**src/rtl/despachador_nonces_pkg.sv**
```systemverilog
// Shared types and widths for the nonce dispatcher (despachador_nonces).
// The optional search timeout is controlled by DESPACHADOR_TIMEOUT_EN.
package despachador_pkg;

    localparam int ANCHO_NONCE  = 32;
    localparam int ANCHO_BOUNTY = 24;
    localparam int ANCHO_BLOQUE = 96;
    localparam int ANCHO_TARGET = 8;

    typedef enum logic [1:0] {
        IDLE      = 2'd0,
        ARRANQUE  = 2'd1,
        BUSQUEDA  = 2'd2,
        RESULTADO = 2'd3
    } estado_e;

    // Increment that sticks at all-ones instead of wrapping.
    function automatic logic [ANCHO_NONCE-1:0] sumar_sat(input logic [ANCHO_NONCE-1:0] a);
        return (a == {ANCHO_NONCE{1'b1}}) ? a : a + 1'b1;
    endfunction

endpackage

```
**src/rtl/despachador_nonces_if.sv**
```systemverilog
// Bundle of job, result and hash-unit signals around the dispatcher.
// master = dispatcher side, slave = job source / result sink / hash unit side.
interface despachador_nonces_if #(
    parameter int NUM_BLOQUES_PARALELOS = 4
);
    // Both job_* and res_* are valid/ready: a transfer happens on a rising edge
    // where valid and ready are both 1; valid holds with stable payload until then.
    logic                                               job_valid;
    logic                                               job_ready;
    logic [despachador_pkg::ANCHO_BLOQUE-1:0]           job_bloque_datos;
    logic [despachador_pkg::ANCHO_TARGET-1:0]           job_target;
    logic [despachador_pkg::ANCHO_NONCE-1:0]            job_nonce_base;

    logic [despachador_pkg::ANCHO_BLOQUE-1:0]           bloque_datos;
    logic [despachador_pkg::ANCHO_TARGET-1:0]           target;
    logic [despachador_pkg::ANCHO_NONCE*NUM_BLOQUES_PARALELOS-1:0] nonce_iniciales;
    logic                                               inicio;
    logic [despachador_pkg::ANCHO_BOUNTY-1:0]           bounty_out;
    logic                                               terminado_out;

    logic                                               res_valid;
    logic                                               res_ready;
    logic [despachador_pkg::ANCHO_BOUNTY-1:0]           res_bounty;
    logic                                               res_timeout;
    logic [despachador_pkg::ANCHO_NONCE-1:0]            res_ciclos;

    logic [1:0]                                         estado_dbg;

    modport master (
        input  job_valid, job_bloque_datos, job_target, job_nonce_base,
        input  bounty_out, terminado_out, res_ready,
        output job_ready, bloque_datos, target, nonce_iniciales, inicio,
        output res_valid, res_bounty, res_timeout, res_ciclos, estado_dbg
    );

    modport slave (
        output job_valid, job_bloque_datos, job_target, job_nonce_base,
        output bounty_out, terminado_out, res_ready,
        input  job_ready, bloque_datos, target, nonce_iniciales, inicio,
        input  res_valid, res_bounty, res_timeout, res_ciclos, estado_dbg
    );

endinterface

```
**src/rtl/despachador_nonces_contador_busqueda.sv**
```systemverilog
// Saturating search-cycle counter; the limit flag exists only when
// DESPACHADOR_TIMEOUT_EN is defined.
module contador_busqueda
    import despachador_pkg::*;
#(
    parameter int unsigned MAX_CICLOS = 1048576
) (
    input  logic                   clk,
    input  logic                   reset_n,
    input  logic                   clr_i,
    input  logic                   en_i,
    // Count including the current cycle, i.e. the value stored on this edge.
    output logic [ANCHO_NONCE-1:0] cuenta_o
`ifdef DESPACHADOR_TIMEOUT_EN
    ,
    output logic                   limite_alcanzado_o
`endif
);

    logic [ANCHO_NONCE-1:0] cuenta_q;

    assign cuenta_o = sumar_sat(cuenta_q);

    always_ff @(posedge clk or negedge reset_n) begin
        if (!reset_n) begin
            cuenta_q <= '0;
        end else if (clr_i) begin
            cuenta_q <= '0;
        end else if (en_i) begin
            cuenta_q <= cuenta_o;
        end
    end

`ifdef DESPACHADOR_TIMEOUT_EN
    localparam logic [ANCHO_NONCE-1:0] LIMITE = ANCHO_NONCE'(MAX_CICLOS);

    assign limite_alcanzado_o = en_i && (cuenta_o >= LIMITE);
`endif

endmodule

```
**src/rtl/despachador_nonces.sv**
```systemverilog
// Job dispatcher in front of the parallel hash unit: splits the nonce space,
// runs one search, returns bounty and cycle count. Timeout: DESPACHADOR_TIMEOUT_EN.
module despachador_nonces
    import despachador_pkg::*;
#(
    parameter int          NUM_BLOQUES_PARALELOS = 4,
    parameter int unsigned MAX_CICLOS            = 1048576
) (
    input  logic                    clk,
    input  logic                    reset_n,
    despachador_nonces_if.master    bus
);

    localparam int ANCHO_NONCES = ANCHO_NONCE * NUM_BLOQUES_PARALELOS;

    if (MAX_CICLOS == 0) begin : g_max_ciclos_invalido
        $error("MAX_CICLOS must be at least 1");
    end

    estado_e                  estado_q, estado_d;
    logic [ANCHO_BLOQUE-1:0]  bloque_q;
    logic [ANCHO_TARGET-1:0]  target_q;
    logic [ANCHO_NONCES-1:0]  nonces_q, nonces_d;
    logic                     inicio_q;
    logic                     res_valid_q, res_valid_d;
    logic [ANCHO_BOUNTY-1:0]  res_bounty_q, res_bounty_d;
    logic [ANCHO_NONCE-1:0]   res_ciclos_q, res_ciclos_d;
    logic [ANCHO_NONCE-1:0]   cuenta;
    logic                     aceptar_job;
    logic                     fin_hash;
    logic                     fin_tiempo;

    assign aceptar_job = (estado_q == IDLE) && bus.job_valid;
    // terminado_out only counts in BUSQUEDA; during ARRANQUE it is stale.
    assign fin_hash    = (estado_q == BUSQUEDA) && bus.terminado_out;

`ifdef DESPACHADOR_TIMEOUT_EN
    logic limite_alcanzado;
    logic res_timeout_q, res_timeout_d;

    contador_busqueda #(
        .MAX_CICLOS         (MAX_CICLOS)
    ) u_contador (
        .clk                (clk),
        .reset_n            (reset_n),
        .clr_i              (estado_q != BUSQUEDA),
        .en_i               (estado_q == BUSQUEDA),
        .cuenta_o           (cuenta),
        .limite_alcanzado_o (limite_alcanzado)
    );

    // A hash found on the limit cycle takes precedence over the timeout.
    assign fin_tiempo = limite_alcanzado && !fin_hash;
`else
    contador_busqueda #(
        .MAX_CICLOS (MAX_CICLOS)
    ) u_contador (
        .clk        (clk),
        .reset_n    (reset_n),
        .clr_i      (estado_q != BUSQUEDA),
        .en_i       (estado_q == BUSQUEDA),
        .cuenta_o   (cuenta)
    );

    assign fin_tiempo = 1'b0;
`endif

    always_comb begin
        estado_d = estado_q;
        case (estado_q)
            IDLE:      if (aceptar_job) estado_d = ARRANQUE;
            ARRANQUE:  estado_d = BUSQUEDA;
            BUSQUEDA:  if (fin_hash || fin_tiempo) estado_d = RESULTADO;
            RESULTADO: if (bus.res_ready) estado_d = IDLE;
            default:   estado_d = IDLE;
        endcase
    end

    always_comb begin
        nonces_d = '0;
        for (int i = 0; i < NUM_BLOQUES_PARALELOS; i++) begin
            nonces_d[ANCHO_NONCE*i +: ANCHO_NONCE] = bus.job_nonce_base + ANCHO_NONCE'(i);
        end
    end

    always_comb begin
        res_valid_d  = res_valid_q;
        res_bounty_d = res_bounty_q;
        res_ciclos_d = res_ciclos_q;
`ifdef DESPACHADOR_TIMEOUT_EN
        res_timeout_d = res_timeout_q;
`endif
        if (fin_hash) begin
            res_valid_d  = 1'b1;
            res_bounty_d = bus.bounty_out;
            res_ciclos_d = cuenta;
`ifdef DESPACHADOR_TIMEOUT_EN
            res_timeout_d = 1'b0;
`endif
        end else if (fin_tiempo) begin
            res_valid_d  = 1'b1;
            res_bounty_d = '0;
            res_ciclos_d = cuenta;
`ifdef DESPACHADOR_TIMEOUT_EN
            res_timeout_d = 1'b1;
`endif
        end else if ((estado_q == RESULTADO) && bus.res_ready) begin
            res_valid_d = 1'b0;
        end
    end

    always_ff @(posedge clk or negedge reset_n) begin
        if (!reset_n) begin
            estado_q     <= IDLE;
            inicio_q     <= 1'b1;
            res_valid_q  <= 1'b0;
            res_bounty_q <= '0;
            res_ciclos_q <= '0;
        end else begin
            estado_q     <= estado_d;
            inicio_q     <= (estado_d != BUSQUEDA);
            res_valid_q  <= res_valid_d;
            res_bounty_q <= res_bounty_d;
            res_ciclos_q <= res_ciclos_d;
        end
    end

`ifdef DESPACHADOR_TIMEOUT_EN
    always_ff @(posedge clk or negedge reset_n) begin
        if (!reset_n) begin
            res_timeout_q <= 1'b0;
        end else begin
            res_timeout_q <= res_timeout_d;
        end
    end

    assign bus.res_timeout = res_timeout_q;
`else
    assign bus.res_timeout = 1'b0;
`endif

    // Hash-unit inputs keep the last job until a new one is accepted.
    always_ff @(posedge clk or negedge reset_n) begin
        if (!reset_n) begin
            bloque_q <= '0;
            target_q <= '0;
            nonces_q <= '0;
        end else if (aceptar_job) begin
            bloque_q <= bus.job_bloque_datos;
            target_q <= bus.job_target;
            nonces_q <= nonces_d;
        end
    end

    assign bus.job_ready       = (estado_q == IDLE);
    assign bus.bloque_datos    = bloque_q;
    assign bus.target          = target_q;
    assign bus.nonce_iniciales = nonces_q;
    assign bus.inicio          = inicio_q;
    assign bus.res_valid       = res_valid_q;
    assign bus.res_bounty      = res_bounty_q;
    assign bus.res_ciclos      = res_ciclos_q;
    assign bus.estado_dbg      = estado_q;

endmodule

```
**src/flat_wrapper.sv**
```systemverilog
// flat-port wrapper written by rule: the top's interface ports become plain ports
module despachador_nonces_flat import despachador_pkg::*;
#(
    parameter int          NUM_BLOQUES_PARALELOS = 4,
    parameter int unsigned MAX_CICLOS            = 1048576
)
  (clk, reset_n, bus_job_valid, bus_job_bloque_datos, bus_job_target, bus_job_nonce_base, bus_bounty_out, bus_terminado_out, bus_res_ready, bus_job_ready, bus_bloque_datos, bus_target, bus_nonce_iniciales, bus_inicio, bus_res_valid, bus_res_bounty, bus_res_timeout, bus_res_ciclos, bus_estado_dbg);
  despachador_nonces_if #(.NUM_BLOQUES_PARALELOS(NUM_BLOQUES_PARALELOS)) bus_i ();
  input  logic clk;
  input  logic reset_n;
  input wire logic [$bits(bus_i.job_valid)-1:0] bus_job_valid;
  input wire logic [$bits(bus_i.job_bloque_datos)-1:0] bus_job_bloque_datos;
  input wire logic [$bits(bus_i.job_target)-1:0] bus_job_target;
  input wire logic [$bits(bus_i.job_nonce_base)-1:0] bus_job_nonce_base;
  input wire logic [$bits(bus_i.bounty_out)-1:0] bus_bounty_out;
  input wire logic [$bits(bus_i.terminado_out)-1:0] bus_terminado_out;
  input wire logic [$bits(bus_i.res_ready)-1:0] bus_res_ready;
  output wire logic [$bits(bus_i.job_ready)-1:0] bus_job_ready;
  output wire logic [$bits(bus_i.bloque_datos)-1:0] bus_bloque_datos;
  output wire logic [$bits(bus_i.target)-1:0] bus_target;
  output wire logic [$bits(bus_i.nonce_iniciales)-1:0] bus_nonce_iniciales;
  output wire logic [$bits(bus_i.inicio)-1:0] bus_inicio;
  output wire logic [$bits(bus_i.res_valid)-1:0] bus_res_valid;
  output wire logic [$bits(bus_i.res_bounty)-1:0] bus_res_bounty;
  output wire logic [$bits(bus_i.res_timeout)-1:0] bus_res_timeout;
  output wire logic [$bits(bus_i.res_ciclos)-1:0] bus_res_ciclos;
  output wire logic [$bits(bus_i.estado_dbg)-1:0] bus_estado_dbg;
  assign bus_i.job_valid = bus_job_valid;
  assign bus_i.job_bloque_datos = bus_job_bloque_datos;
  assign bus_i.job_target = bus_job_target;
  assign bus_i.job_nonce_base = bus_job_nonce_base;
  assign bus_i.bounty_out = bus_bounty_out;
  assign bus_i.terminado_out = bus_terminado_out;
  assign bus_i.res_ready = bus_res_ready;
  assign bus_job_ready = bus_i.job_ready;
  assign bus_bloque_datos = bus_i.bloque_datos;
  assign bus_target = bus_i.target;
  assign bus_nonce_iniciales = bus_i.nonce_iniciales;
  assign bus_inicio = bus_i.inicio;
  assign bus_res_valid = bus_i.res_valid;
  assign bus_res_bounty = bus_i.res_bounty;
  assign bus_res_timeout = bus_i.res_timeout;
  assign bus_res_ciclos = bus_i.res_ciclos;
  assign bus_estado_dbg = bus_i.estado_dbg;
  despachador_nonces #(.NUM_BLOQUES_PARALELOS(NUM_BLOQUES_PARALELOS), .MAX_CICLOS(MAX_CICLOS)) u_core (.clk(clk), .reset_n(reset_n), .bus(bus_i));
endmodule
```
**config.mk**
```make
export PLATFORM = asap7
export DESIGN_NAME = despachador_nonces_flat
export DESIGN_NICKNAME = d
export VERILOG_FILES = /design/src/rtl/despachador_nonces_pkg.sv /design/src/rtl/despachador_nonces_if.sv /design/src/rtl/despachador_nonces_contador_busqueda.sv /design/src/rtl/despachador_nonces.sv /design/src/flat_wrapper.sv
export SDC_FILE = /design/constraint.sdc
export NUM_CORES = 1
export LEC_CHECK = 0
export BUFFER_PORTS_ARGS = -buffer_cell BUFx2_ASAP7_75t_R
export CELL_PAD_IN_SITES_DETAIL_PLACEMENT = 1
export CELL_PAD_IN_SITES_GLOBAL_PLACEMENT = 1
export CORE_AREA = 1 1 31.9 32.1
export CORNER = TC
export DETAILED_ROUTE_END_ITERATION = 12
export DIE_AREA = 0 0 32.9 33.1
export GPL_TIMING_DRIVEN = 0
export MAX_ROUTING_LAYER = M5
export PLACE_DENSITY_LB_ADDON = 0.08
export SYNTH_ARGS = -nofsm -noshare
export SYNTH_HDL_FRONTEND = slang
export SYNTH_SLANG_ARGS = --single-unit
export TNS_END_PERCENT = 10
```
**constraint.sdc**
```tcl
# times in ps, capacitances in fF
create_clock -name clk -period 450 [get_ports clk]
set_input_delay 135 -clock clk [delete_from_list [all_inputs] [get_ports clk]]
set_output_delay 135 -clock clk [all_outputs]
set_load 0.5 [all_outputs]
```
**asap7_excerpts/config.mk**
```make
# Excerpt of asap7/config.mk
# The design's config.mk overrides what is set with ?=.
export DONT_USE_CELLS          = *x1p*_ASAP7* *xp*_ASAP7*
export DONT_USE_CELLS          += SDF* ICG*
export IO_PLACER_H             ?= M4
export IO_PLACER_V             ?= M5
export PLACE_DENSITY ?= 0.60
export MIN_ROUTING_LAYER       ?= M2
export MIN_CLK_ROUTING_LAYER   ?= M4
export MAX_ROUTING_LAYER       ?= M7
```
**asap7_excerpts/tech.lef**
```lef
# Excerpt of asap7/lef/asap7_tech_1x_201209.lef
LAYER M2
  TYPE ROUTING ;
  DIRECTION HORIZONTAL ;
  WIDTH 0.018 ;
  PITCH 0.045 0.036 ;
END M2
LAYER M3
  TYPE ROUTING ;
  DIRECTION VERTICAL ;
  PITCH 0.036 ;
  WIDTH 0.018 ;
END M3
LAYER M4
  TYPE ROUTING ;
  DIRECTION HORIZONTAL ;
  PITCH 0.048 ;
  WIDTH 0.024 ;
END M4
LAYER M5
  TYPE ROUTING ;
  DIRECTION VERTICAL ;
  PITCH 0.048 ;
  WIDTH 0.024 ;
END M5
LAYER M6
  TYPE ROUTING ;
  DIRECTION HORIZONTAL ;
  PITCH 0.064 ;
  WIDTH 0.032 ;
END M6
LAYER M7
  TYPE ROUTING ;
  DIRECTION VERTICAL ;
  PITCH 0.064 ;
  WIDTH 0.032 ;
  TYPE ROUTING ;
  DIRECTION VERTICAL ;
END M7
# Excerpt of asap7/lef/asap7sc7p5t_28_R_1x_220121a.lef
SITE asap7sc7p5t
  CLASS CORE ;
  SIZE 0.054 BY 0.270 ;
END asap7sc7p5t
```
**asap7_excerpts/setRC.tcl**
```tcl
# Excerpt of asap7/setRC.tcl
# kohm/um and fF/um, for estimates until the routed wires are extracted.
set_layer_rc -layer M2 -resistance 4.62311E-02 -capacitance 1.84542E-01
set_layer_rc -layer M3 -resistance 3.63251E-02 -capacitance 1.53955E-01
set_layer_rc -layer M4 -resistance 2.03083E-02 -capacitance 1.89434E-01
set_layer_rc -layer M5 -resistance 1.93005E-02 -capacitance 1.71593E-01
set_layer_rc -layer M6 -resistance 1.18619E-02 -capacitance 1.76146E-01
set_layer_rc -layer M7 -resistance 1.25311E-02 -capacitance 1.47030E-01
set_wire_rc -signal -resistance 3.23151E-02 -capacitance 1.73323E-01
set_wire_rc -clock -resistance 5.13971E-02 -capacitance 1.44549E-01
```
**asap7_excerpts/cells.lib**
```liberty
/* Parts of the Liberty data used for synthesis and timing (excerpt, values as in the source). It
   holds, for a selection of cell families, the type with the most total area after synthesis (run
   1). Some cells of the worst setup path after layout (run 1) are included. Delay tables are given
   for some arcs of that path. Units and nominal conditions, the same in each file, are given once.
   Everything else is left out. */
/* asap7/lib/NLDM/asap7sc7p5t_AO_RVT_TT_nldm_211120.lib.gz */
library (asap7sc7p5t_AO_RVT_TT_nldm_211120) {
  delay_model : table_lookup;
  capacitive_load_unit (1,ff);
  leakage_power_unit : "1pW";
  time_unit : "1ps";
  voltage_unit : "1V";
  nom_temperature : 25;
  nom_voltage : 0.7;
  operating_conditions (PVT_0P7V_25C) {
    process : 1;
    temperature : 25;
    voltage : 0.7;
  }
  cell (AO21x1_ASAP7_75t_R) {
    area : 0.08748;
    leakage_power () {
      value : 121.333;
    }
    pin (Y) {
      direction : output;
      function : "(A1 * A2) + (B)";
      max_capacitance : 46.08;
    }
    pin (A1) {
      direction : input;
      capacitance : 0.556025;
    }
    pin (A2) {
      direction : input;
      capacitance : 0.57002;
    }
    pin (B) {
      direction : input;
      capacitance : 0.570737;
    }
  }
}
/* asap7/lib/NLDM/asap7sc7p5t_INVBUF_RVT_TT_nldm_220122.lib.gz */
library (asap7sc7p5t_INVBUF_RVT_TT_nldm_211120) {
  lu_table_template (delay_template_7x7_x1) {
    variable_1 : input_net_transition;
    variable_2 : total_output_net_capacitance;
  }
  cell (BUFx2_ASAP7_75t_R) {
    area : 0.0729;
    pin (Y) {
      direction : output;
      function : "A";
      max_capacitance : 92.16;
      timing () {
        related_pin : "A";
        timing_sense : positive_unate;
        timing_type : combinational;
        cell_fall (delay_template_7x7_x1) {
          index_1 ("5, 10, 20, 40, 80, 160, 320");
          index_2 ("1.44, 2.88, 5.76, 11.52, 23.04, 46.08, 92.16");
          values ( \
            "18.469, 21.5177, 26.7805, 36.4587, 55.2937, 92.8053, 167.651", \
            "20.1543, 23.2247, 28.4881, 38.1668, 57.0363, 94.5265, 169.396", \
            "23.8343, 26.8191, 32.0155, 41.7962, 60.6564, 98.2173, 173.081", \
            "30.2713, 33.4216, 38.7057, 48.4234, 67.1997, 104.667, 179.54", \
            "39.1506, 42.5447, 48.1008, 57.9234, 76.8625, 114.324, 189.127", \
            "51.4428, 55.2048, 61.1634, 71.2342, 90.1515, 127.804, 202.553", \
            "67.8243, 72.1925, 78.8022, 89.4095, 108.375, 145.638, 220.33" \
          );
        }
      }
    }
    pin (A) {
      direction : input;
      capacitance : 0.534279;
    }
  }
  cell (INVx1_ASAP7_75t_R) {
    area : 0.04374;
    leakage_power () {
      value : 51.1588;
    }
    pin (Y) {
      direction : output;
      function : "!A";
      max_capacitance : 46.08;
      timing () {
        related_pin : "A";
        timing_sense : negative_unate;
        timing_type : combinational;
        cell_rise (delay_template_7x7_x1) {
          index_1 ("5, 10, 20, 40, 80, 160, 320");
          index_2 ("0.72, 1.44, 2.88, 5.76, 11.52, 23.04, 46.08");
          values ( \
            "6.90715, 9.84125, 15.5755, 26.9756, 49.6911, 95.0852, 185.841", \
            "8.69936, 11.6159, 17.3129, 28.738, 51.4415, 96.774, 187.526", \
            "11.5932, 15.2686, 21.1646, 32.4575, 55.0418, 100.506, 191.151", \
            "15.6899, 20.6986, 28.2361, 39.9619, 62.513, 107.798, 198.791", \
            "21.0838, 28.1233, 38.7407, 54.3196, 77.9532, 123.03, 213.516", \
            "28.5652, 38.3047, 53.061, 74.7708, 106.1, 154.007, 243.749", \
            "38.8422, 52.0426, 72.259, 102.852, 146.785, 210.057, 305.864" \
          );
        }
      }
    }
    pin (A) {
      direction : input;
      capacitance : 0.619928;
    }
  }
}
/* asap7/lib/NLDM/asap7sc7p5t_OA_RVT_TT_nldm_211120.lib.gz */
library (asap7sc7p5t_OA_RVT_TT_nldm_211120) {
  cell (OA21x2_ASAP7_75t_R) {
    area : 0.10206;
    leakage_power () {
      value : 177.822;
    }
    pin (Y) {
      direction : output;
      function : "(A1 * B) + (A2 * B)";
      max_capacitance : 92.16;
    }
    pin (A1) {
      direction : input;
      capacitance : 0.554684;
    }
    pin (A2) {
      direction : input;
      capacitance : 0.584891;
    }
    pin (B) {
      direction : input;
      capacitance : 0.572654;
    }
  }
}
/* asap7/lib/NLDM/asap7sc7p5t_SEQ_RVT_TT_nldm_220123.lib */
library (asap7sc7p5t_SEQ_RVT_TT_nldm_220123) {
  cell (DFFASRHQNx1_ASAP7_75t_R) {
    area : 0.37908;
    leakage_power () {
      value : 288.555;
    }
    pin (QN) {
      direction : output;
      function : "IQN";
      max_capacitance : 46.08;
    }
    pin (CLK) {
      direction : input;
      capacitance : 0.462899;
    }
    pin (D) {
      direction : input;
      capacitance : 0.561679;
    }
    pin (RESETN) {
      direction : input;
      capacitance : 0.73979;
    }
    pin (SETN) {
      direction : input;
      capacitance : 1.07945;
    }
    ff (IQN,IQNN) {
      clear : "!SETN";
      clocked_on : "CLK";
      next_state : "!D";
      preset : "!RESETN";
    }
  }
}
/* asap7/lib/NLDM/asap7sc7p5t_SIMPLE_RVT_TT_nldm_211120.lib.gz */
library (asap7sc7p5t_SIMPLE_RVT_TT_nldm_211120) {
  cell (AND2x2_ASAP7_75t_R) {
    area : 0.08748;
    leakage_power () {
      value : 149.786;
    }
    pin (Y) {
      direction : output;
      function : "(A * B)";
      max_capacitance : 92.16;
    }
    pin (A) {
      direction : input;
      capacitance : 0.483326;
    }
    pin (B) {
      direction : input;
      capacitance : 0.526322;
    }
  }
}
```
### After elaboration in Yosys (flattened, before gate mapping)

Index checks and enable logic that the tools add are counted.

| storage, ports and cells | value |
|---|---|
| flip-flop bits (word level) | 324 |
| input bits | 165 |
| output and inout bits | 294 |
| logic and storage cells | 36 |

| cells by class | value |
|---|---|
| add/subtract/negate cells | 4 |
| equal/unequal tests | 6 |
| mux-type cells | 11 |
| reduce and logical (&&, ||, !) cells | 6 |

Operators with widths:

| kind | count |
|---|---|
| 32-bit 2-to-1 mux | 4 |
| 32-bit by 1-bit adder with 32-bit output, second input constant | 2 |
| 32-bit by 2-bit adder with 32-bit output, second input constant | 2 |
| 32-bit == test, second input constant | 1 |
| 24-bit 2-to-1 mux | 1 |
| 2-bit case mux with 4 select lines | 1 |
| 2-bit 2-to-1 mux | 3 |
| 2-bit == test, second input constant | 2 |
| 2-bit inequality test, second input constant | 2 |
| 2-bit nonzero test | 2 |
| 1-bit logical AND | 3 |
| 2-bit by 1-bit == test with 1-bit output, second input constant | 1 |
| 2-bit zero test | 1 |
| 1-bit 2-to-1 mux | 2 |

### Longest topological paths before layout

Gate-level depths: netlist (run 1).

| depth | value |
|---|---|
| word-level depth | 5 |
| mapped depth | 8 |
| depth with buffers taken out | 5 |

### Hierarchy

Synthesis (run 1) repeated with hierarchy kept, for this count alone.

| unflattened totals | value |
|---|---|
| cell total of the unflattened synthesis | 1730 |
| area, all modules | 242.320 µm² |

By module, submodules not included:

| module | instances | cells each | area an instance (µm²) | sequential area each (µm²) |
|---|---|---|---|---|
| despachador_nonces | 1 | 1489 | 209.631 | 109.933 |
| contador_busqueda | 1 | 241 | 32.688 | 12.131 |

### Worst setup path after synthesis (run 1)

OpenSTA, ideal clock, no wires.

| timing | value |
|---|---|
| kind | in2reg |
| start point | in bus_job_nonce_base[16] |
| end point | reg u_core.nonces_q[93] (netlist: u_core.bus.nonce_iniciales[93]) |
| setup time | 8.4 ps |
| arrival | 376.2 ps |
| required time | 441.6 ps |
| path slack | 65.4 ps |
| cell stages on the path | 7 |
| buffers on the path | 2 |
| path through | BUFx2 > AND4x1 > BUFx2 > AND5x1 > AND4x1 > XNOR2x2 > OA21x2 |

| on the way | value |
|---|---|
| word-level cells in the longest chain between the ends | 1 |

Ends and longest elaborated chain:

| item | RTL line | text |
|---|---|---|
| start, declared | flat_wrapper.sv:14 | `input wire logic [$bits(bus_i.job_nonce_base)-1:0] bus_job_nonce_base;` |
| 32-bit by 2-bit adder with 32-bit output | despachador_nonces.sv:82 | `nonces_d[ANCHO_NONCE*i +: ANCHO_NONCE] = bus.job_nonce_base + ANCHO_NONCE'(i);` |
| end signal, assigned | despachador_nonces.sv:151 | `nonces_q <= nonces_d;` |
| end, declared | despachador_nonces.sv:23 | `logic [ANCHO_NONCES-1:0] nonces_q, nonces_d;` |

Every way passes these cells.
A chain may end at the register's enable or synchronous reset.

### Final worst setup path (run 1)

| timing | value |
|---|---|
| start point | reg u_core.estado_q[1] (netlist: u_core.bus.estado_dbg[1]) |
| end point | out bus_estado_dbg[1] |

RTL lines:

| item | RTL line | text |
|---|---|---|
| start, declared | despachador_nonces.sv:20 | `estado_e estado_q, estado_d;` |
| start signal, assigned | despachador_nonces.sv:120 | `estado_q <= estado_d;` |
| end, declared | flat_wrapper.sv:27 | `output wire logic [$bits(bus_i.estado_dbg)-1:0] bus_estado_dbg;` |

No word-level cell between the ends.

### Use of the excerpt's cells after synthesis (run 1)

Instances and area:

| cell | count | area of all instances (µm²) |
|---|---|---|
| DFFASRHQNx1 | 322 | 122.064 |
| AND2x2 | 188 | 16.446 |
| AO21x1 | 175 | 15.309 |
| INVx1 | 298 | 13.035 |
| OA21x2 | 109 | 11.125 |
| BUFx2 | 94 | 6.853 |
| other types (36) | 450 | 51.147 |
| all cells | 1636 | 235.977 |

### Cell delays on the worst setup path of the routed design (run 1)

With extracted wires. A load is pins plus wire; the timer also models wire resistance, so a delay can differ from the table's value at that load.

| start of the path | value |
|---|---|
| kind | reg2out |
| clock arrival at the launching flip-flop | 94.3 ps |

Arcs:

| cell | timing arc | edges | input wire delay (ps) | input slew (ps) | fanout | load capacitance (fF) | cell delay (ps) |
|---|---|---|---|---|---|---|---|
| DFFASRHQNx1 | CLK -> QN | rise -> fall | 0.0 | 16.4 | 1 | 0.58 | 55.1 |
| BUFx2 | A -> Y | fall -> fall | 0.0 | 19.5 | 8 | 5.75 | 31.4 |
| INVx1 | A -> Y | fall -> rise | 0.2 | 25.0 | 9 | 6.85 | 38.3 |
| BUFx2 | A -> Y | rise -> rise | 0.3 | 66.0 | 1 | 1.31 | 32.0 |

| at the end point | value |
|---|---|
| arrival | 252.1 ps |
| required time | 315.0 ps |
| path slack | 62.9 ps |

==> results.ini, run 1 <==
[outcome]
status = finished, final reports clean

[sta]
worst_slew_pin_slew_ps = 274
timing.final.crit_share_pct = 86.0
relSlewSlack_pct = 14.5
period_needed_ps = 387
fin_skew_ps = 10.2
finalSetupViolCount = 0
drv_slew = 0
setup_ws_ps = 62.9
tns_ps = 0
rsz0062_at_grt = no
finalHoldViolations = 0
max_freq_mhz = 2580

[worst_setup_path]
reg2reg_depth = 7
r2r-end = u_core.bus.res_ciclos[0]
worstPathRequired_ps = 315
crit_path_end_kind = output pin
crit_type = reg -> out
cp-start-kind = register
arrival_ps = 252
r2r-start = u_core.u_contador.cuenta_q[0]
cp_max_fo = 9
reg2reg_slack_ps = 73

[cells_and_area]
antenna_cells = 0
syn_to_final_growth_pct = 27.7
final_cells = 2726
design_area_um2 = 301
nNetsFinal = 2589
ff_latch_area_um2 = 122
drive_gt1_share_pct = 42.6
fillerInstances = 5458
multi_input_area_um2 = 92.3

[clock_network]
ctsResizeCount = 0
cts-root-buf = BUFx8
cts_buffers = 22
postCtsHoldBufs = 0
htree_levels = 1
cts_sinks = 322
clk_pin_slew_ps = 16
clockBufferDepth = 3
cts_setup_buffers = 0
clk_latency_ps = 98
tritoncts = built

[global_routing]
grt_pass1_vias = 16900
grt_overflow = 0
grt_pass1_wl_mm = 11.3
grt_max_degree = 77
track_usage_pct = 11.1

[drt]
vias = 17700
ant_nets = 0
drtPass1Iterations = 4
vias_per_cell = 6.48
drt_wl_total_mm = 7.94
wl_m3_mm = 3.58
drtIter0Drc = 313
wl_m4_um = 702
drt_drc_violations_left = 0
wl_m2_mm = 3.26
wl_per_cell_um = 2.91

[synthesis]
synth_area_leaders = DFFASRHQNx1, AND2x2, AO21x1
ys.flop_type = DFFASRHQNx1
yosysTopAreaCellShare_pct = 51.7
synth_area_um2 = 236
ys_warn_count = 1
avgSynthCellArea_um2 = 0.144
synth.most_common_cell = DFFASRHQNx1
synthArstFlopShare_pct = 100
yosysSeqAreaShare_pct = 51.7
yosys.cell_types.count = 42
yosys-top-cells-count = DFFASRHQNx1, INVx1, AND2x2
syn_inst = 1636
synth_largest_area_cell = DFFASRHQNx1
ys_ff_latch = 322

[floorplanning]
die_w_um = 32.9
ioPinCount = 459
start_util_pct = 24.9
die_area_mm2 = 0.00109
std_cell_rows = 114
die_y_um = 33.1
core_area_um2 = 949

[power]
p_sw_w = 0.00120
leakage_nw = 217
power_frac_comb_pct = 42.2
seq_power_share_pct = 38.5
max-vdd-ir-drop_v = 0.00296
p_int_w = 0.00251
p_clk_share_pct = 19.3
power_density_mw_per_mm2 = 12300
fin_total_pwr_w = 0.00371
switching_share_pct = 32.4

[place]
postPlaceCellArea_um2 = 292
dp.final_hpwl_mm = 6.18
dpl_worst_slack_ps = 22.5
place_inst = 2686
portBuffers = 439
place.gp.congestion = 0.621

[job]
drv_cap = 0

[min_path]
hold_path_class = in -> async

[how the worst max path moves through the flow]
| stage | start | end | slack, ps | depth (start not counted) |
|---|---|---|---|---|
| 2_1_floorplan | bus_job_nonce_base[16] | u_core.bus.nonce_iniciales[93] | 65 | 7 |
| 3_3_place_gp | reset_n | u_core.bus.inicio | -553 | 1 |
| 3_5_place_dp | bus_job_nonce_base[1] | u_core.bus.nonce_iniciales[55] | 23 | 8 |
| 4_1_cts | u_core.bus.estado_dbg[1] | bus_estado_dbg[1] | 52 | 3 |
| 5_1_grt | u_core.bus.estado_dbg[1] | bus_estado_dbg[1] | 46 | 3 |
| 6_report | u_core.bus.estado_dbg[1] | bus_estado_dbg[1] | 63 | 3 |
[per-layer routing]
layer	global-route usage (%)	share of wire [%]	up-vias
M2	19.7	41	10000
M6	-	0	0
M4	3.25	8.8	324
M1	-	-	6425
M7	-	0	-
M3	16.3	45	878
M5	2.69	5.1	0
[sequential cells by signal, summed over array words and instances, names as in the netlist]
| signal | count |
|---|---|
| u_core.bus.res_bounty | 24 |
| u_core.bus.nonce_iniciales | 126 |
| u_core.bus.target | 8 |
| u_core.bus.res_ciclos | 32 |
| u_core.bus.inicio | 1 |
| u_core.u_contador.cuenta_q | 32 |
| u_core.bus.res_valid | 1 |
| u_core.bus.estado_dbg | 2 |
| u_core.bus.bloque_datos | 96 |
[area by class of cell]
cell class,instances,area share [%]
Buffer,110,2.82
Clock buffer,29,2.61
Clock inverter,11,0.382
Inverter,298,4.33
Multi-Input combinational cell,904,30.6
Sequential cell,322,40.5
Tap cell,286,2.77
Tie cell,323,4.69
Timing Repair Buffer,443,11.2
[cells by family after synthesis]
kind of cell / Yosys count / share of synthesized area (%)
XOR/XNOR: 66 / 4.49
buffers and inverters: 408 / 9.12
other: 2 / 0.0371
AND/OR/NAND/NOR: 446 / 17.3
AO/OA/AOI/OAI: 392 / 17.3
flip-flops: 322 / 51.7
[cell usage in the layout, fill, tap and decap left out, types with 25 or more instances in the layout]
cell type      n
OR2x2         62
AOI21x1       33
AND3x1        53
OAI21x1       35
NAND2x1       32
AO21x1       175
AND4x1        34
OA21x2       109
OR3x1         25
BUFx2        534
XOR2x2        52
AND2x2       188
INVx1        298
DFFASRHQNx1  322
TIEHIx1      322
[per-stage QoR]
stage	utilization, %	hold WS, ps
2_1_floorplan	-	54.9
3_3_place_gp	30.6	57.3
3_5_place_dp	30.8	57.1
4_1_cts	31.7	36.3
5_1_grt	31.7	35.9
6_report	31.7	40.6
[worst max-delay path, cell delays in order, from the launching register on]
cell         delay, ps
DFFASRHQNx1         55
BUFx2               31
INVx1               38
BUFx2               32
[power groups by stage]
stage | combinational [W] | sequential (W) | clock [W]
CTS | 0.00160 | 0.00143 | 0.000738
detailed placement | 0.00159 | 0.00145 | 0
global placement | 0.00159 | 0.00146 | 0
floorplan | 0.000943 | 0.00143 | 0
global route | 0.00168 | 0.00145 | 0.000765
finish | 0.00156 | 0.00143 | 0.000716
Note: power is estimated with default switching activity, not from simulation.
==> run 2, diff against run 1 <==
Settings changed: RECOVER_POWER set to 100.
==> run 2 against run 1 <==
Against the previous run:
- the run now ends with slew limit unresolved
- largest power group unchanged
- fmax fell by 5.1%
- via count is 0.27% higher
- non-clock buffer count did not move
- clock power barely moved
- sequential cell count stayed put
- highest routed layer unchanged
- die area unchanged
- final cell count unchanged
- sequential share of layout area grew 0.26 points
- final area fell by 0.63%
- critical path depth is 4 higher
==> results.ini, run 2 (synthesized netlist as in run 1, its figures left out) <==
[drt]
drtIter0Drc = 305  ; -2.6%
vias = 17700  ; +0.27%
wl_per_cell_um = 2.92  ; +0.18%
vias_per_cell = 6.50  ; +0.27%
drt_drc_violations_left = 0  ; unchanged
drtPass1Iterations = 4  ; unchanged
ant_nets = 0  ; unchanged
drt_wl_total_mm = 7.96  ; +0.18%

[outcome]
status = finished, violations left
violations = slew limit

[cells_and_area]
multi_input_area_um2 = 91.9  ; -0.46%
ff_latch_area_um2 = 122  ; unchanged
layout_commonest_cell = BUFx2
fillerInstances = 5465  ; +0.13%
nNetsFinal = 2589  ; unchanged
final_core_util_pct = 31.5  ; -0.20 points
drive_gt1_share_pct = 42.5  ; -0.12 points
final_cell_mix = BUFx2, DFFASRHQNx1, TIEHIx1
largest_reg_flops = 126  ; unchanged
antenna_cells = 0  ; unchanged
syn_to_final_growth_pct = 26.9

[worst_setup_path]
cp_max_fo = 10  ; +1
r2r-start = u_core.u_contador.cuenta_q[0]
crit_type = reg -> reg
worstPathCellList = OR4x1 > OR5x1 > BUFx2 > NOR3x1 > BUFx3 > OR3x1 > OA21x2
reg2reg_slack_ps = 42  ; -31 ps
crit_path_end_kind = register
arrival_ps = 486  ; +234 ps
cp-start-kind = register
crit_slowest_cell = DFFASRHQNx1
reg2reg_depth = 7  ; unchanged
r2r-end = u_core.bus.res_ciclos[0]
worstPathRequired_ps = 528  ; +213 ps
cp_slowest_stage_delay_ps = 82  ; +27 ps

[power]
fin_total_pwr_w = 0.00370  ; -0.12%
p_int_w = 0.00250  ; -0.18%
leakage_nw = 214  ; -1.6%
p_clk_share_pct = 19.3  ; about the same
p_sw_w = 0.00120  ; about the same
switching_share_pct = 32.4  ; +0.041 points
max-vdd-ir-drop_v = 0.00295  ; -0.10%
power_density_mw_per_mm2 = 12400  ; +0.52%
seq_power_share_pct = 38.6  ; about the same
power_frac_comb_pct = 42.1  ; about the same

[global_routing]
grt_pass1_wl_mm = 11.3  ; unchanged
grt_overflow = 0  ; unchanged
track_usage_pct = 11.1  ; unchanged
grt_max_degree = 77  ; unchanged
grt_pass1_vias = 16900  ; unchanged

[clock_network]
clk_latency_ps = 97  ; about the same
cts-root-buf = BUFx8
clockBufferDepth = 3  ; unchanged
clk_pin_slew_ps = 17  ; about the same
cts_setup_buffers = 0  ; unchanged
htree_levels = 1  ; unchanged
ctsResizeCount = 0  ; unchanged
cts_sinks = 322  ; unchanged
tritoncts = built
cts_buffers = 22  ; unchanged
postCtsHoldBufs = 0  ; unchanged

[place]
dp.final_hpwl_mm = 6.18  ; unchanged
place.gp.congestion = 0.621  ; unchanged
portBuffers = 439  ; unchanged

[min_path]
min_from = u_core.bus.nonce_iniciales[97]
whs_endpoint = u_core.bus.nonce_iniciales[97]
holdPathStages = 1
hold_path_class = reg -> reg

[job]
drv_cap = 0  ; unchanged

[floorplanning]
die_y_um = 33.1  ; unchanged
ioPinCount = 459  ; unchanged
std_cell_rows = 114  ; unchanged
start_util_pct = 24.9  ; unchanged
die_area_mm2 = 0.00109  ; unchanged
core_area_um2 = 949  ; unchanged
die_w_um = 32.9  ; unchanged

[sta]
timing.final.crit_share_pct = 90.7  ; +4.7 points
max_freq_mhz = 2450  ; -5.1%
fin_skew_ps = 9.77  ; -0.475 ps
rsz0062_at_grt = no
finalHoldViolations = 0  ; unchanged
drv_slew = 89  ; +89
worst_slew_pin_slew_ps = 403  ; +129 ps
period_needed_ps = 408  ; +20.9 ps
relSlewSlack_pct = -25.9  ; -40 points
hold_slack_ps = 56.4  ; +15.7 ps
finalSetupViolCount = 0  ; unchanged

run 2: how the worst max path moves through the flow:
stage | endpoint | start | slack [ps]
after floorplan | u_core.bus.nonce_iniciales[93] | bus_job_nonce_base[16] | 65
after CTS | bus_estado_dbg[1] | u_core.bus.estado_dbg[1] | 52
after global placement | u_core.bus.inicio | reset_n | -553
after global routing | u_core.bus.res_ciclos[0] | u_core.u_contador.cuenta_q[0] | 31
after detailed placement | u_core.bus.nonce_iniciales[55] | bus_job_nonce_base[1] | 23
final | u_core.bus.res_ciclos[0] | u_core.u_contador.cuenta_q[0] | 42
run 2: per-layer routing:
metal / up-vias / global-route usage, % / routed length [um]
M3: 907 / 16.3 / 3590
M1: 6426 / - / -
M6: 0 / - / 0
M4: 322 / 3.25 / 716
M5: 0 / 2.69 / 404
M7: - / - / 0
M2: 10100 / 19.7 / 3240
run 2: worst max-delay path, delay by kind of cell (launching register included):
family / cells / cell delay, ps
buffers and inverters: 2 / 80
AOI/OAI and AO/OA: 1 / 23
and+or+nand+nor: 4 / 197
DFF: 1 / 82
run 2: power by group through the flow:
stage / clock, W / sequential (W) / combinational [W]
global placement: 0 / 0.00146 / 0.00159
global route: 0.000765 / 0.00145 / 0.00167
finish: 0.000717 / 0.00143 / 0.00156
detailed placement: 0 / 0.00145 / 0.00159
floorplan: 0 / 0.00143 / 0.000943
CTS: 0.000738 / 0.00143 / 0.00160
run 2: stage by stage:
stage,setup WS [ps],cells,TNS (ps),instance area (um^2)
after floorplan,65.4,1957,0,250
after global placement,-553,2682,-103996,290
after detailed placement,22.5,2686,0,292
after CTS,51.6,2726,0,301
after global routing,31.3,2726,0,299
final,42.0,2726,0,299
run 2: final cells by class:
class | count | share of cell area (%)
inverter | 298 | 4.35
tap | 286 | 2.79
clock inverter | 11 | 0.385
timing repair buffer | 443 | 10.9
tie | 323 | 4.72
multi-input combinational | 904 | 30.7
buffer | 110 | 2.74
sequential | 322 | 40.8
clock buffer | 29 | 2.63
==> run 3, diff against run 2 <==
Settings changed: GPL_TIMING_DRIVEN 0 to unset.
==> run 3 against run 2 <==
Against the previous run:
- the flow still finishes with violations (slew limit)
- register-to-register slack hardly changed
- global-route usage shrank 0.39 points
- critical path depth shrank 2
- wire length is 3.8% lower
- sequential share of layout area is 0.61 points higher
- clock-buffer cell count is the same
- final cell count down 2.2%
==> results.ini, run 3 (synthesized netlist as in run 1, its figures left out) <==
[cells_and_area]
final_cells = 2666  ; -2.2%
layout_commonest_cell = BUFx2
largest_reg_flops = 126  ; unchanged
nNetsFinal = 2529  ; -2.3%
final_cell_mix = BUFx2, DFFASRHQNx1, TIEHIx1
drive_gt1_share_pct = 41.1  ; -1.4 points
syn_to_final_growth_pct = 25.0
antenna_cells = 0  ; unchanged
final_core_util_pct = 31.1  ; -0.47 points

[drt]
vias_per_cell = 6.56  ; +0.89%
wl_m3_mm = 3.52  ; -1.9%
wl_m4_um = 679  ; -5.2%
wl_per_cell_um = 2.87  ; -1.7%
drtPass1Iterations = 4  ; unchanged
ant_nets = 0  ; unchanged
drtIter0Drc = 320  ; +4.9%
drt_wl_total_mm = 7.65  ; -3.8%
vias = 17500  ; -1.3%
drt_drc_violations_left = 0  ; unchanged
wl_m2_mm = 3.08  ; -5.1%

[clock_network]
postCtsHoldBufs = 0  ; unchanged
clk_latency_ps = 94  ; -3 ps
cts_buffers = 22  ; unchanged
cts_setup_buffers = 0  ; unchanged
ctsResizeCount = 0  ; unchanged
cts_sinks = 322  ; unchanged
clk_pin_slew_ps = 16  ; about the same
clockBufferDepth = 3  ; unchanged
cts-root-buf = BUFx8
htree_levels = 1  ; unchanged
tritoncts = built

[global_routing]
grt_pass1_vias = 16600  ; -1.9%
track_usage_pct = 10.7  ; -0.39 points
grt_pass1_wl_mm = 11.0  ; -2.5%
grt_overflow = 0  ; unchanged
grt_max_degree = 87  ; +13%

[worst_setup_path]
crit_path_end_kind = register
reg2reg_slack_ps = 43  ; about the same
arrival_ps = 497  ; +11 ps
r2r-start = u_core.bus.estado_dbg[1]
cp_max_fo = 48  ; +38
cp-start-kind = register
worstPathRequired_ps = 539  ; +11 ps
crit_type = reg -> reg
reg2reg_depth = 5  ; -2
r2r-end = u_core.bus.res_ciclos[16]

[floorplanning]
ioPinCount = 459  ; unchanged
die_y_um = 33.1  ; unchanged
die_w_um = 32.9  ; unchanged
std_cell_rows = 114  ; unchanged
core_area_um2 = 949  ; unchanged
die_area_mm2 = 0.00109  ; unchanged
start_util_pct = 24.9  ; unchanged

[min_path]
min_from = u_core.bus.nonce_iniciales[97]
whs_endpoint = u_core.bus.nonce_iniciales[97]
hold_path_class = reg -> reg
holdPathStages = 1  ; unchanged

[power]
max-vdd-ir-drop_v = 0.00430  ; +45%
leakage_nw = 207  ; -3.0%
power_density_mw_per_mm2 = 12500  ; +0.69%

[sta]
fin_skew_ps = 8.39  ; -1.38 ps
tns_ps = 0  ; unchanged
finalSetupViolCount = 0  ; unchanged
period_needed_ps = 407  ; -0.703 ps
rsz0062_at_grt = no
finalHoldViolations = 0  ; unchanged
max_freq_mhz = 2460  ; +0.17%
hold_slack_ps = 57.0  ; +0.625 ps
drv_slew = 64  ; -28%
timing.final.crit_share_pct = 90.5  ; -0.16 points
relSlewSlack_pct = -9.80  ; +16 points
worst_slew_pin_slew_ps = 351  ; -51.6 ps

[place]
portBuffers = 457  ; +4.1%
place_inst = 2626  ; -2.2%
dp.final_hpwl_mm = 5.74  ; -7.1%
place.gp.congestion = 0.618  ; -0.61%

[job]
drv_cap = 0  ; unchanged

[outcome]
violations = slew limit
status = finished, violations left

## run 3: cell types whose count changed in the layout (fill, tap and decap cells not counted), sizes merged
cell	previous run	this run
CKINVDC	1	0
BUF	582	522
INV	308	309
## run 3: routing by layer
layer / global-route usage [%] / share of wire, %
M7: - / 0
M4: 3.14 / 8.9
M5: 2.39 / 4.8
M3: 16.2 / 46
M2: 18.7 / 40
M6: - / 0
## run 3: worst max-delay path by stage
| stage | start | endpoint | slack, ps | cells after the start |
|---|---|---|---|---|
| floorplan | bus_job_nonce_base[16] | u_core.bus.nonce_iniciales[93] | 65 | 7 |
| global placement | bus_job_nonce_base[8] | u_core.bus.nonce_iniciales[124] | 33 | 6 |
| detailed placement | bus_job_nonce_base[8] | u_core.bus.nonce_iniciales[124] | 29 | 6 |
| CTS | u_core.bus.estado_dbg[1] | bus_estado_dbg[1] | 38 | 2 |
| global route | u_core.bus.estado_dbg[1] | u_core.bus.res_ciclos[10] | 17 | 5 |
| finish | u_core.bus.estado_dbg[1] | u_core.bus.res_ciclos[16] | 43 | 5 |
## run 3: layout make-up
type	instances	area [um^2]
clock inverter	11	0.948
tie	323	14.1
inverter	298	13.0
sequential	322	122
fill	5396	654
timing repair buffer	493	36.5
tap	286	8.34
multi-input combinational	904	92.1
clock buffer	29	7.87
## run 3: power by group
group	switching, W	total (W)	internal (W)
combinational	0.000722	0.00152	0.000802
clock	0.000340	0.000717	0.000378
sequential	0.000128	0.00143	0.00130
total	0.00119	0.00367	0.00248
## run 3: worst max-delay path, cell delays in order (launching register included)
cell	delay (ps)
DFFASRHQNx1	84
INVx1	54
AND3x1	55
BUFx2	101
NAND2x1	50
OA22x2	39
## run 3: through the flow
stage	total power, W	worst slack [ps]	area, um^2
floorplan	0.00238	65.4	250
global placement	0.00301	32.7	287
detailed placement	0.00301	28.9	287
CTS	0.00374	38.0	296
global route	0.00386	16.6	295
finish	0.00367	42.7	295
